==> src/rtl/seq_detector_param.sv <==
// rtl/seq_detector_param.sv - parametrised serial pattern detector with start/done framing, optional care mask (PAT_MASK_EN)
module seq_detector_param #(
    parameter int PAT_W     = 4,
    parameter int FRAME_LEN = 8,
    parameter int CNT_W     = 4
) (
    input  logic                 clk,
    input  logic                 Reset,
    input  logic                 start,
    input  logic                 din,
    input  logic                 din_valid,
    input  logic [PAT_W-1:0]     pattern,
`ifdef PAT_MASK_EN
    input  logic [PAT_W-1:0]     care_mask,
`endif
    output logic                 busy,
    output logic                 match,
    output logic [FRAME_LEN-1:0] hit_map,
    output logic [CNT_W-1:0]     hit_count,
    output logic                 frame_done,
    output logic [PAT_W-1:0]     window
);

    // Index counts up to FRAME_LEN after the last bit, so it needs one extra code.
    localparam int                   IDX_W    = $clog2(FRAME_LEN + 1);
    localparam logic [IDX_W-1:0]     LAST_IDX = IDX_W'(FRAME_LEN - 1);
    localparam logic [IDX_W-1:0]     FILL_IDX = IDX_W'(PAT_W - 1);
    localparam logic [CNT_W-1:0]     CNT_MAX  = {CNT_W{1'b1}};
    localparam logic [FRAME_LEN-1:0] MAP_LSB  = FRAME_LEN'(1);

    typedef enum logic [1:0] {
        ST_IDLE = 2'd0,
        ST_RUN  = 2'd1,
        ST_DONE = 2'd2
    } state_t;

    state_t               state_q, state_d;
    logic [PAT_W-1:0]     window_q, window_d;
    logic [IDX_W-1:0]     idx_q, idx_d;
    logic [PAT_W-1:0]     pat_q, pat_d;
    logic [PAT_W-1:0]     mask_q;
    logic [FRAME_LEN-1:0] hit_map_q, hit_map_d;
    logic [CNT_W-1:0]     hit_count_q, hit_count_d;
    logic                 match_q, match_d;
    logic                 done_q, done_d;

    logic                 accept;
    logic [PAT_W-1:0]     shifted;
    logic                 hit;

    // A start is only honoured between frames; RUN ignores it.
    assign accept  = start && ((state_q == ST_IDLE) || (state_q == ST_DONE));
    // Window as it would look once the current din is shifted in.
    assign shifted = {window_q[PAT_W-2:0], din};
    // Compare is gated until a full window of this frame's bits has been seen.
    assign hit     = (((shifted ^ pat_q) & mask_q) == '0) && (idx_q >= FILL_IDX);

`ifdef PAT_MASK_EN
    // Care mask is captured together with the pattern on an accepted start
    always_ff @(posedge clk) begin
        if (Reset) begin
            mask_q <= '0;
        end else if (accept) begin
            mask_q <= care_mask;
        end
    end
`else
    assign mask_q = '1;
`endif

    // Next-state and datapath updates for IDLE/RUN/DONE
    always_comb begin
        state_d     = state_q;
        window_d    = window_q;
        idx_d       = idx_q;
        pat_d       = pat_q;
        hit_map_d   = hit_map_q;
        hit_count_d = hit_count_q;
        match_d     = 1'b0;
        done_d      = 1'b0;

        case (state_q)
            ST_IDLE, ST_DONE: begin
                if (accept) begin
                    state_d     = ST_RUN;
                    window_d    = '0;
                    idx_d       = '0;
                    hit_map_d   = '0;
                    hit_count_d = '0;
                    pat_d       = pattern;
                end else begin
                    state_d = ST_IDLE;
                end
            end
            ST_RUN: begin
                if (din_valid) begin
                    window_d = shifted;
                    idx_d    = idx_q + 1'b1;
                    if (hit) begin
                        match_d   = 1'b1;
                        hit_map_d = hit_map_q | (MAP_LSB << (LAST_IDX - idx_q));
                        if (hit_count_q != CNT_MAX) begin
                            hit_count_d = hit_count_q + 1'b1;
                        end
                    end
                    if (idx_q == LAST_IDX) begin
                        state_d = ST_DONE;
                        done_d  = 1'b1;
                    end
                end
            end
            default: begin
                state_d = ST_IDLE;
            end
        endcase
    end

    // State and datapath registers with synchronous reset
    always_ff @(posedge clk) begin
        if (Reset) begin
            state_q     <= ST_IDLE;
            window_q    <= '0;
            idx_q       <= '0;
            pat_q       <= '0;
            hit_map_q   <= '0;
            hit_count_q <= '0;
            match_q     <= 1'b0;
            done_q      <= 1'b0;
        end else begin
            state_q     <= state_d;
            window_q    <= window_d;
            idx_q       <= idx_d;
            pat_q       <= pat_d;
            hit_map_q   <= hit_map_d;
            hit_count_q <= hit_count_d;
            match_q     <= match_d;
            done_q      <= done_d;
        end
    end

    assign busy       = (state_q == ST_RUN);
    assign match      = match_q;
    assign frame_done = done_q;
    assign hit_map    = hit_map_q;
    assign hit_count  = hit_count_q;
    assign window     = window_q;

endmodule

==> config.mk <==
export PLATFORM = asap7
export DESIGN_NAME = seq_detector_param
export DESIGN_NICKNAME = d
export VERILOG_FILES = /design/src/rtl/seq_detector_param.sv
export SDC_FILE = /design/constraint.sdc
export NUM_CORES = 1
export LEC_CHECK = 0
export BUFFER_PORTS_ARGS = -buffer_cell BUFx2_ASAP7_75t_R
export CORE_MARGIN = 1
export CORE_UTILIZATION = 55
export CORNER = TC
export CTS_BUF_LIST = BUFx16f_ASAP7_75t_R
export CTS_CLUSTER_SIZE = 40
export DETAILED_ROUTE_END_ITERATION = 10
export GPL_TIMING_DRIVEN = 0
export PLACE_DENSITY_LB_ADDON = 0.08
export RECOVER_POWER = 25
export SLEW_MARGIN = 30
export SYNTH_ARGS = -nofsm -noshare
export SYNTH_HDL_FRONTEND = slang
export SYNTH_SLANG_ARGS = --single-unit
export TNS_END_PERCENT = 10
==> constraint.sdc <==
# times in ps, capacitances in fF
create_clock -name clk -period 544 [get_ports clk]
set_input_delay 27.2 -clock clk [delete_from_list [all_inputs] [get_ports clk]]
set_output_delay 27.2 -clock clk [all_outputs]
set_load 3 [all_outputs]
==> results.md, run 1 <==
- Pin count of the biggest net entering global routing: 15
- Yosys reg bits: 28
- Reg2Reg Capture Point: hit_map[3]
- DRC Markers: 0
- CP startpoint: idx_q[2]
- Via count: 1337
- CP max stage delay: roughly 68 ps
- Worst endpoint required time: 570 ps
- Synth Cell Area: 19.0 sq um
- Clk root buf: BUFx16f
- Multi-input logic area: 8.84 sq um
- P_leak: about 22 nW
- Vias in the first global route: 1340
- Storage cell area: 8.16 sq um
- Top Layer Used: M5
- Wl on M2: 122 microns
- Sequential-to-total area share from yosys stat: 43.0%
- Hold WC Path Type: in2reg
- M4 WL: between 20 and 30 microns
- Longest Clk Path Bufs: 2
- Filler Cells Inserted: 180
- Synth-to-layout area growth: 21.5%
- DRC marker count from the first detailed-route iteration: 34
- TritonCTS Buffers: 3
- CTS tree: done
- Fmax: 3410 MHz
- Setup repair after global routing missed its margin: no
- PortBufs: 26
- CTS resizes: 0
- Total GRT Usage: 7.00%
- Vias per Instance: 6.11
- Hpwl dp: 244 microns
- Library cells used by synthesis: 27
- Syn Inst Count: 148
- Mean Syn Cell Area: 0.128 sq um
- Post-layout nets: 188
- Worst R2R Setup Slack: 251 ps
- Slew headroom: 78.6%
- Die Y: 7.87 microns
- Post-Layout Cell Count: ~220
- Slowest CP cell: DFFHQNx1
- Total chip power: ~0.14 mW
- Clock sink total: 28
- # diodes: 0
- Max-cap violations: 0
- Syn Nets: 157
- Initial core utilization: 57.4%
- Total gr overflow: 0
- DR WL M3: around 150 microns
- Layout cell share with drive strength beyond 1: 39.0%
- Reg clk slew, reported paths: 12 ps
- Die ar.: slightly above 60 sq um
- Synth Warn #: 1
- Critical Path Fanout Max: 10
- Cell Pwr Density: 6040 nW/um^2
- Remaining antenna violation count: 0
- H-tree depth: 1
- Peak VDD IR: 4.93 mV
- Post-DR wirelength/cell: 1.47 microns
- Hold-fix buffers at CTS: 0
- Placed instance count: 216
- Reg-to-reg startpoint: idx_q[2]
- Core Region: 33.1 sq um
- Worst-Skew Late Latency: 38 ps
- Crit-path cells: OA211x2 -> OR5x1 -> AOI21x1 -> BUFx6f -> AND5x1 -> OA21x2
- Most common cell after layout, fill and taps aside: BUFx2
- Fin crit period: 293 ps
- Worst Path Buf+Inv: 1
- Outcome: complete, no violations
- CP Capture Point: hit_map[3]
- Final setup viols: 0
- Levels on crit path: 6
- Final Max Slew Viols: 0
- Crit. End Element: flip-flop
- Site Rows: 21
- Crit path DAT: 319 ps
- Die width: 7.87 microns
- Period utilization: 53.8%
- Setup total negative slack: 0 ps
- Pre-antenna DRT Iters: 2
- Post-Route WL: 321 microns
- First-pass GRT wire length: 544 microns
- # Post-CTS Setup Buffers: 0
- Setup CP Type: reg2reg
- IO Count: 28
- Cells on worst reg2reg path: 6
- Setup Skew: 2.50 ps
- CP delay by family, top: simple AND/OR/NAND/NOR gates
- Final Hold Viols: 0
- Least-Margin Pin Slew: 68.6 ps
- Commonest non-fill, non-tap cells in the layout: BUFx2 (30), INVx1 (28), DFFHQNx1 (28)
- Worst Setup Start Kind: flip-flop
- GP Congestion: 0.482
-- synth_stat cells (all sizes together) --
library cell  instances  area, sq um
OAI21                 1        0.117
OA21                 13         1.33
XOR2                  3        0.481
XNOR2                 1        0.160
AO21                  5        0.437
AOI21                 3        0.350
AND2                  6        0.525
OR5                   1        0.117
NAND2                 7        0.612
AO32                  1        0.117
OR3                   6        0.525
AND3                  8        0.700
AOI211                1        0.175
OA211                 5        0.583
OA31                  1        0.219
BUF                   8        0.758
AND5                  8        0.933
AO33                  1        0.146
OR4                   2        0.204
NOR2                  7        0.612
NOR3                  1        0.160
AND4                  3        0.335
INV                  28         1.22
DFFHQN               28         8.16
-- worst reg2reg max path, stage by stage (launching register included) --
cell and delay [ps]:
DFFHQNx1 68, OA211x2 49, OR5x1 53, AOI21x1 24, BUFx6f 24, AND5x1 43
OA21x2 22
-- how the worst min path moves through the flow --
stage | start | to | cells after the start
2_1_floorplan | din_valid | state_q[0] | 2
3_3_place_gp | Reset | idx_q[1] | 2
3_5_place_dp | Reset | idx_q[1] | 2
4_1_cts | Reset | idx_q[1] | 2
5_1_grt | Reset | state_q[0] | 2
6_report | Reset | state_q[0] | 2
-- registers in the layout, summed over array words and instances, names as in the netlist --
signal,flops
state_q,2
hit_map,8
window,4
match,1
hit_count,4
idx_q,4
pat_q,4
frame_done,1
-- cell families (layout without fill, tap and decap cells) --
| group | after synthesis | in the layout | share of synthesized area [%] |
|---|---|---|---|
| AND/OR/NAND/NOR | 49 | 49 | 24.9 |
| buffers and inverters | 36 | 65 | 10.4 |
| AO/OA/AOI/OAI | 31 | 31 | 18.3 |
| flip-flops | 28 | 28 | 43.0 |
| XOR/XNOR | 4 | 4 | 3.38 |
-- per-stage QoR --
step	setup WS (ps)	utilization (%)	hold slack [ps]	cell area [sq um]
final	251	69.8	17.7	23.1
after global routing	242	69.8	18.8	23.1
after CTS	253	69.8	19.0	23.1
after detailed placement	249	66.8	59.0	22.1
after global placement	253	66.8	59.0	22.1
after floorplan	266	-	43.3	19.0
-- routing by layer --
metal | up-vias | GRT usage (%)
M7 | - | 0
M6 | 0 | 0
M5 | 0 | 3.03
M4 | 19 | 2.85
M3 | 68 | 13.8
M2 | 689 | 14.8
M1 | 561 | -
-- cell type report --
type                            count  area share, %
Timing Repair Buffer               26           8.22
Tap cell                           42           5.31
Inverter                           28           5.31
Clock buffer                        3           4.17
Multi-Input combinational cell     84           38.3
Buffer                              8           3.29
Sequential cell                    28           35.4
-- power by group --
group	internal (mW)	total (mW)	switching (mW)
logic	0.00718	0.0158	0.00860
clock network	0.0383	0.0586	0.0202
registers	0.0636	0.0649	0.00131
Note: power is estimated with default switching activity, not from simulation.
==> inputs of run 2 (changes only) <==
clock period = 270 ps   (was 544 ps; I/O delays follow)
==> run 2 against run 1 <==
  * Register-to-register slack got worse by 260 ps
  * Via count increased by 4.7%
  * Count of clock-buffer cells in the layout unchanged
  * The run now ends with negative setup slack unresolved
  * Clock power increased by 100%
  * Utilization increased by 4.1 points
  * Critical path depth unchanged
  * Global-route usage increased by 0.47 points
  * Largest cell class unchanged
  * Power increased by 100%
==> results.md, run 2 (synthesis results as in run 1) <==
- Worst Setup Start Kind: flip-flop (unchanged)
- Failing checks: negative setup slack
- Via count: 1400 (was 1337)
- # diodes: 0 (unchanged)
- Reg clk slew, reported paths: 12 ps (about the same)
- PortBufs: 26 (unchanged)
- Least-Margin Pin Slew: 72.0 ps (was 68.6 ps)
- Reg-to-reg startpoint: pat_q[0] (was idx_q[2])
- DRC marker count from the first detailed-route iteration: 35 (was 34)
- Setup CP Type: reg2reg (unchanged)
- Pin count of the biggest net entering global routing: 15 (unchanged)
- Most common cell after layout, fill and taps aside: BUFx2 (unchanged)
- Sw frac: 22.0% (was 21.7%)
- Worst endpoint required time: 296 ps (was 570 ps)
- Remaining antenna violation count: 0 (unchanged)
- Die Y: 7.87 microns (unchanged)
- TritonCTS Buffers: 3 (unchanged)
- Multi-input logic area: 9.71 sq um (was 8.84 sq um)
- Die width: 7.87 microns (unchanged)
- Vias in the first global route: 1397 (was 1340)
- P_leak: 22.8 nW (was 21.6 nW)
- Final Max Slew Viols: 0 (unchanged)
- Post-Route WL: 345 microns (was 321 microns)
- Crit. End Element: flip-flop (unchanged)
- CP startpoint: pat_q[0] (was idx_q[2])
- H-tree depth: 1 (unchanged)
- Period utilization: 103% (was 53.8%)
- Dpl ws: -22.4 ps (was 249 ps)
- Final Hold Viols: 0 (unchanged)
- Peak VDD IR: 11.1 mV (was 4.93 mV)
- NetSw: 0.0623 mW (was 0.0301 mW)
- Site Rows: 21 (unchanged)
- Fin Hold WS: 5.13 ps (was 17.7 ps)
- P_int: 0.222 mW (was 0.109 mW)
- Placed instance count: 216 (unchanged)
- Worst setup margin: -6.89 ps (was 251 ps)
- Post-layout nets: 194 (was 188)
- Die ar.: 62.0 sq um (unchanged)
- Crit path DAT: 303 ps (was 319 ps)
- Synth-to-layout area growth: 28.6% (was 21.5%)
- Critical Path Fanout Max: 4 (was 10)
- Filler Cells Inserted: 168 (was 180)
- DRC Markers: 0 (unchanged)
- Cell Pwr Density: 11600 nW/um^2 (was 6040 nW/um^2)
- Clock sink total: 28 (unchanged)
- Hold WC Path Type: in2reg (unchanged)
- Hold-fix buffers at CTS: 0 (unchanged)
- First-pass GRT wire length: 589 microns (was 544 microns)
- Post-Layout Cell Count: 225 (was 219)
- GP Congestion: 0.481 (was 0.482)
- Hpwl dp: 238 microns (was 244 microns)
- Cells on worst reg2reg path: 6 (unchanged)
- Clk root buf: BUFx16f (unchanged)
- Max-cap violations: 0 (unchanged)
- Total chip power: 0.284 mW (was 0.139 mW)
- IO Count: 28 (unchanged)
- Slew headroom: 77.5% (was 78.6%)
- Clock power frac: 41.6% (was 42.1%)
- Total GRT Usage: 7.47% (was 7.00%)
- Setup Skew: 1.86 ps (was 2.50 ps)
- Storage cell area: 8.16 sq um (unchanged)
- Reg2Reg Capture Point: hit_map[5] (was hit_map[3])
- Commonest non-fill, non-tap cells in the layout: BUFx2 (30), INVx1 (28), DFFHQNx1 (28) (unchanged)
- Setup total negative slack: -24.6 ps (was 0 ps)
- Outcome: complete, but fails checks (was complete, no violations)
- Total gr overflow: 0 (unchanged)
- Setup repair after global routing missed its margin: yes (was no)
- Longest Clk Path Bufs: 2 (unchanged)
- Core Region: 33.1 sq um (unchanged)
- Fmax: 3610 MHz (was 3410 MHz)
- Pre-antenna DRT Iters: 2 (unchanged)
- Layout cell share with drive strength beyond 1: 43.7% (was 39.0%)
- Post-DR wirelength/cell: 1.53 microns (was 1.47 microns)
- Vias per Instance: 6.22 (was 6.11)
- Initial core utilization: 57.4% (unchanged)
- Worst R2R Setup Slack: -7 ps (was 251 ps)
- Worst-Skew Late Latency: 37 ps (was 38 ps)
- CP Capture Point: hit_map[5] (was hit_map[3])
- Combinational share of power: 12.3% (was 11.3%)
- Reg power frac: 46.1% (was 46.6%)
- Final setup viols: 9 (was 0)
- Largest register FFs: 8 (unchanged)
- CTS tree: done (unchanged)
- Fin crit period: 277 ps (was 293 ps)
## run 2: power by group through the flow
stage | registers, mW | clock network, mW | logic [mW]
after floorplan | 0.134 | 0 | 0.0258
after global placement | 0.134 | 0 | 0.0315
after detailed placement | 0.134 | 0 | 0.0317
after CTS | 0.131 | 0.119 | 0.0344
after global routing | 0.131 | 0.124 | 0.0365
final | 0.131 | 0.118 | 0.0349
## run 2: per-layer routing
metal	GRT usage (%)	share of wire, %	routed length (microns)
M2	16.8	39	134
M5	2.95	4.3	15
M3	14.0	48	165
M7	0	0	0
M6	0	0	0
M4	3.06	8.1	28
## run 2: area by class of cell
type                    instances  share of cell area, %
plain buffers                   6                   2.15
clock buffers                   3                   3.94
inverters                      28                   5.02
multi-input cells              84                   39.8
flip-flops and latches         28                   33.5
well taps                      42                   5.02
repair buffers                 34                   10.6
## run 2: timing repair
action | in CTS | in global routing
pin swaps | 18 | 9
setup endpoints to repair | 10 | 12
cloned | 1 | 0
gates resized for setup | 6 | 0
hold endpoints to repair | 0 | 0
setup buffers | 5 | 2
## run 2: how the worst min path moves through the flow
stage / from / end / cells after the start
global placement: Reset / idx_q[1] / 2
floorplan: din_valid / state_q[0] / 2
CTS: Reset / state_q[0] / 2
detailed placement: Reset / idx_q[1] / 2
finish: Reset / idx_q[1] / 2
global route: Reset / state_q[0] / 2
## run 2: worst max-delay path, cell delays in order, from the launching register on
cell      delay [ps]
DFFHQNx1          56
XNOR2x2           39
OR5x1             59
AOI21x1           26
BUFx3             27
AND5x1            36
OA21x2            22
## run 2: per-stage QoR
step           utilization [%]  instance area (sq um)
3_5_place_dp              66.8                   22.1
6_report                  73.8                   24.4
5_1_grt                   73.8                   24.4
2_1_floorplan                -                   19.0
3_3_place_gp              66.8                   22.1
4_1_cts                   74.0                   24.5
==> inputs of run 3 (changes only) <==
CTS_CLUSTER_DIAMETER = 8   (was not set)
SKIP_LAST_GASP = 1   (was not set)
==> run 3 against run 2 <==
  * The flow still finishes with violations (negative setup slack)
  * Count of clock-buffer cells in the layout unchanged
  * Non-clock buffer count unchanged
  * Critical path depth is the same
  * Combinational power hardly changed
  * Critical endpoint unchanged
  * Largest cell class unchanged
==> results.md, run 3 (synthesis results as in run 1) <==
- Reg power frac: 46.1% (about the same)
- CTS tree: done (unchanged)
- # diodes: 0 (unchanged)
- Synth-to-layout area growth: 28.6% (unchanged)
- GP Congestion: 0.481 (unchanged)
- Post-Layout Cell Count: 225 (unchanged)
- Die Y: 7.87 microns (unchanged)
- Setup CP Type: reg2reg (unchanged)
- Total chip power: 0.284 mW (about the same)
- Least-Margin Pin Slew: 71.0 ps (was 72.0 ps)
- Clock sink total: 28 (unchanged)
- Worst endpoint required time: 296 ps (about the same)
- Combinational share of power: 12.3% (about the same)
- Clock power frac: 41.6% (about the same)
- Remaining antenna violation count: 0 (unchanged)
- Post-layout nets: 194 (unchanged)
- Cells on worst reg2reg path: 6 (unchanged)
- Sw frac: 21.9% (was 22.0%)
- IO Count: 28 (unchanged)
- Worst Setup Start Kind: flip-flop (unchanged)
- Outcome: complete, but fails checks (unchanged)
- Commonest non-fill, non-tap cells in the layout: BUFx2 (30), INVx1 (28), DFFHQNx1 (28) (unchanged)
- Post-Route WL: 342 microns (was 345 microns)
- Layout cell share with drive strength beyond 1: 43.7% (unchanged)
- Final Hold Viols: 0 (unchanged)
- Vias per Instance: 6.28 (was 6.22)
- Final setup viols: 9 (unchanged)
- Crit path DAT: 303 ps (about the same)
- Longest Clk Path Bufs: 2 (unchanged)
- Setup repair after global routing missed its margin: yes (unchanged)
- Initial core utilization: 57.4% (unchanged)
- Site Rows: 21 (unchanged)
- Final Max Slew Viols: 0 (unchanged)
- Fin crit period: 277 ps (about the same)
- DRC marker count from the first detailed-route iteration: 21 (was 35)
- H-tree depth: 1 (unchanged)
- Placed instance count: 216 (unchanged)
- Worst R2R Setup Slack: -7 ps (about the same)
- Via count: 1412 (was 1400)
- Storage cell area: 8.16 sq um (unchanged)
- Worst Hold Depth: 2 (unchanged)
- Worst setup margin: -7.24 ps (was -6.89 ps)
- Die ar.: 62.0 sq um (unchanged)
- Hold EP: state_q[0] (was idx_q[1])
- Most common cell after layout, fill and taps aside: BUFx2 (unchanged)
- Setup Skew: 1.81 ps (was 1.86 ps)
- Max-cap violations: 0 (unchanged)
- Worst-Skew Late Latency: 37 ps (about the same)
- Largest register FFs: 8 (unchanged)
- P_leak: 22.8 nW (about the same)
- Hold WC Path Type: in2reg (unchanged)
- Total gr overflow: 0 (unchanged)
- PortBufs: 26 (unchanged)
- HP Start: Reset (unchanged)
- Filler Cells Inserted: 168 (unchanged)
- Reg clk slew, reported paths: 12 ps (about the same)
- Hold-fix buffers at CTS: 0 (unchanged)
- Clk root buf: BUFx16f (unchanged)
- Wl on M2: 130 microns (was 134 microns)
- Post-DR wirelength/cell: 1.52 microns (was 1.53 microns)
- Cell Pwr Density: 11600 nW/um^2 (about the same)
- Core Region: 33.1 sq um (unchanged)
- M4 WL: 34 microns (was 28 microns)
- Hpwl dp: 238 microns (unchanged)
- Total GRT Usage: 7.47% (unchanged)
- NetSw: 0.0620 mW (was 0.0623 mW)
- Pre-antenna DRT Iters: 2 (unchanged)
- Critical Path Fanout Max: 4 (unchanged)
- Pin count of the biggest net entering global routing: 15 (unchanged)
- Die width: 7.87 microns (unchanged)
- Reg-to-reg startpoint: pat_q[0] (unchanged)
- Fmax: 3610 MHz (about the same)
- DR WL M3: 161 microns (was 165 microns)
- Vias in the first global route: 1394 (was 1397)
- Reg2Reg Capture Point: hit_map[5] (unchanged)
- First-pass GRT wire length: 589 microns (unchanged)
- Crit. End Element: flip-flop (unchanged)
- Slew headroom: 77.8% (was 77.5%)
- Period utilization: 103% (about the same)
- Failing checks: negative setup slack (unchanged)
- Multi-input logic area: 9.71 sq um (unchanged)
- DRC Markers: 0 (unchanged)
- P_int: 0.222 mW (about the same)
- Peak VDD IR: 11.1 mV (about the same)
- TritonCTS Buffers: 3 (unchanged)
-- run 3: metal layers --
| metal | vias to the layer above | track usage [%] | share of wire, % |
|---|---|---|---|
| M1 | 573 | - | - |
| M4 | 24 | 2.99 | 9.9 |
| M5 | 0 | 2.95 | 4.4 |
| M3 | 82 | 14.1 | 47 |
| M6 | 0 | 0 | 0 |
| M7 | - | 0 | 0 |
| M2 | 733 | 16.8 | 38 |
-- run 3: worst max path at each step --
stage	startpoint	to	slack [ps]	cells past startpoint
global placement	idx_q[2]	hit_map[3]	-21	6
CTS	idx_q[3]	hit_map[5]	-14	7
floorplan	idx_q[3]	hit_map[5]	-8	7
finish	pat_q[0]	hit_map[5]	-7	6
detailed placement	idx_q[2]	hit_map[6]	-22	6
global route	pat_q[0]	hit_map[5]	-12	6
-- run 3: cell type report --
type                            count  share of cell area [%]
Clock buffer                        3                    3.94
Inverter                           28                    5.02
Buffer                              6                    2.15
Multi-Input combinational cell     84                    39.8
Sequential cell                    28                    33.5
Timing Repair Buffer               34                    10.6
Tap cell                           42                    5.02
-- run 3: power groups by stage --
stage	Combinational (mW)	Sequential (mW)	Clock [mW]
after detailed placement	0.0317	0.134	0
after CTS	0.0343	0.131	0.119
final	0.0348	0.131	0.118
after global routing	0.0365	0.131	0.124
after global placement	0.0315	0.134	0
after floorplan	0.0258	0.134	0
-- run 3: repair_timing --
item	in CTS	in global routing
resized for setup	6	0
setup buffers	5	2
pin swaps	15	4
setup endpoints to repair	10	12
cloned	1	0
-- run 3: critical path, cell delays in order, from the launching register on --
cell	delay [ps]
DFFHQNx1	56
XNOR2x2	39
OR5x1	59
AOI21x1	26
BUFx3	27
AND5x1	36
OA21x2	22
-- run 3: per-stage QoR --
step / hold WS [ps] / TNS [ps] / area [sq um] / setup WS [ps] / util [%]
final: 5.28 / -31.2 / 24.4 / -7.24 / 73.8
after global routing: 3.99 / -79.8 / 24.4 / -11.9 / 73.8
after CTS: 5.07 / -85.5 / 24.5 / -13.9 / 74.0
after detailed placement: 45.3 / -171 / 22.1 / -22.4 / 66.8
after global placement: 45.2 / -157 / 22.1 / -21.4 / 66.8
after floorplan: 29.6 / -51.3 / 19.0 / -8.39 / -
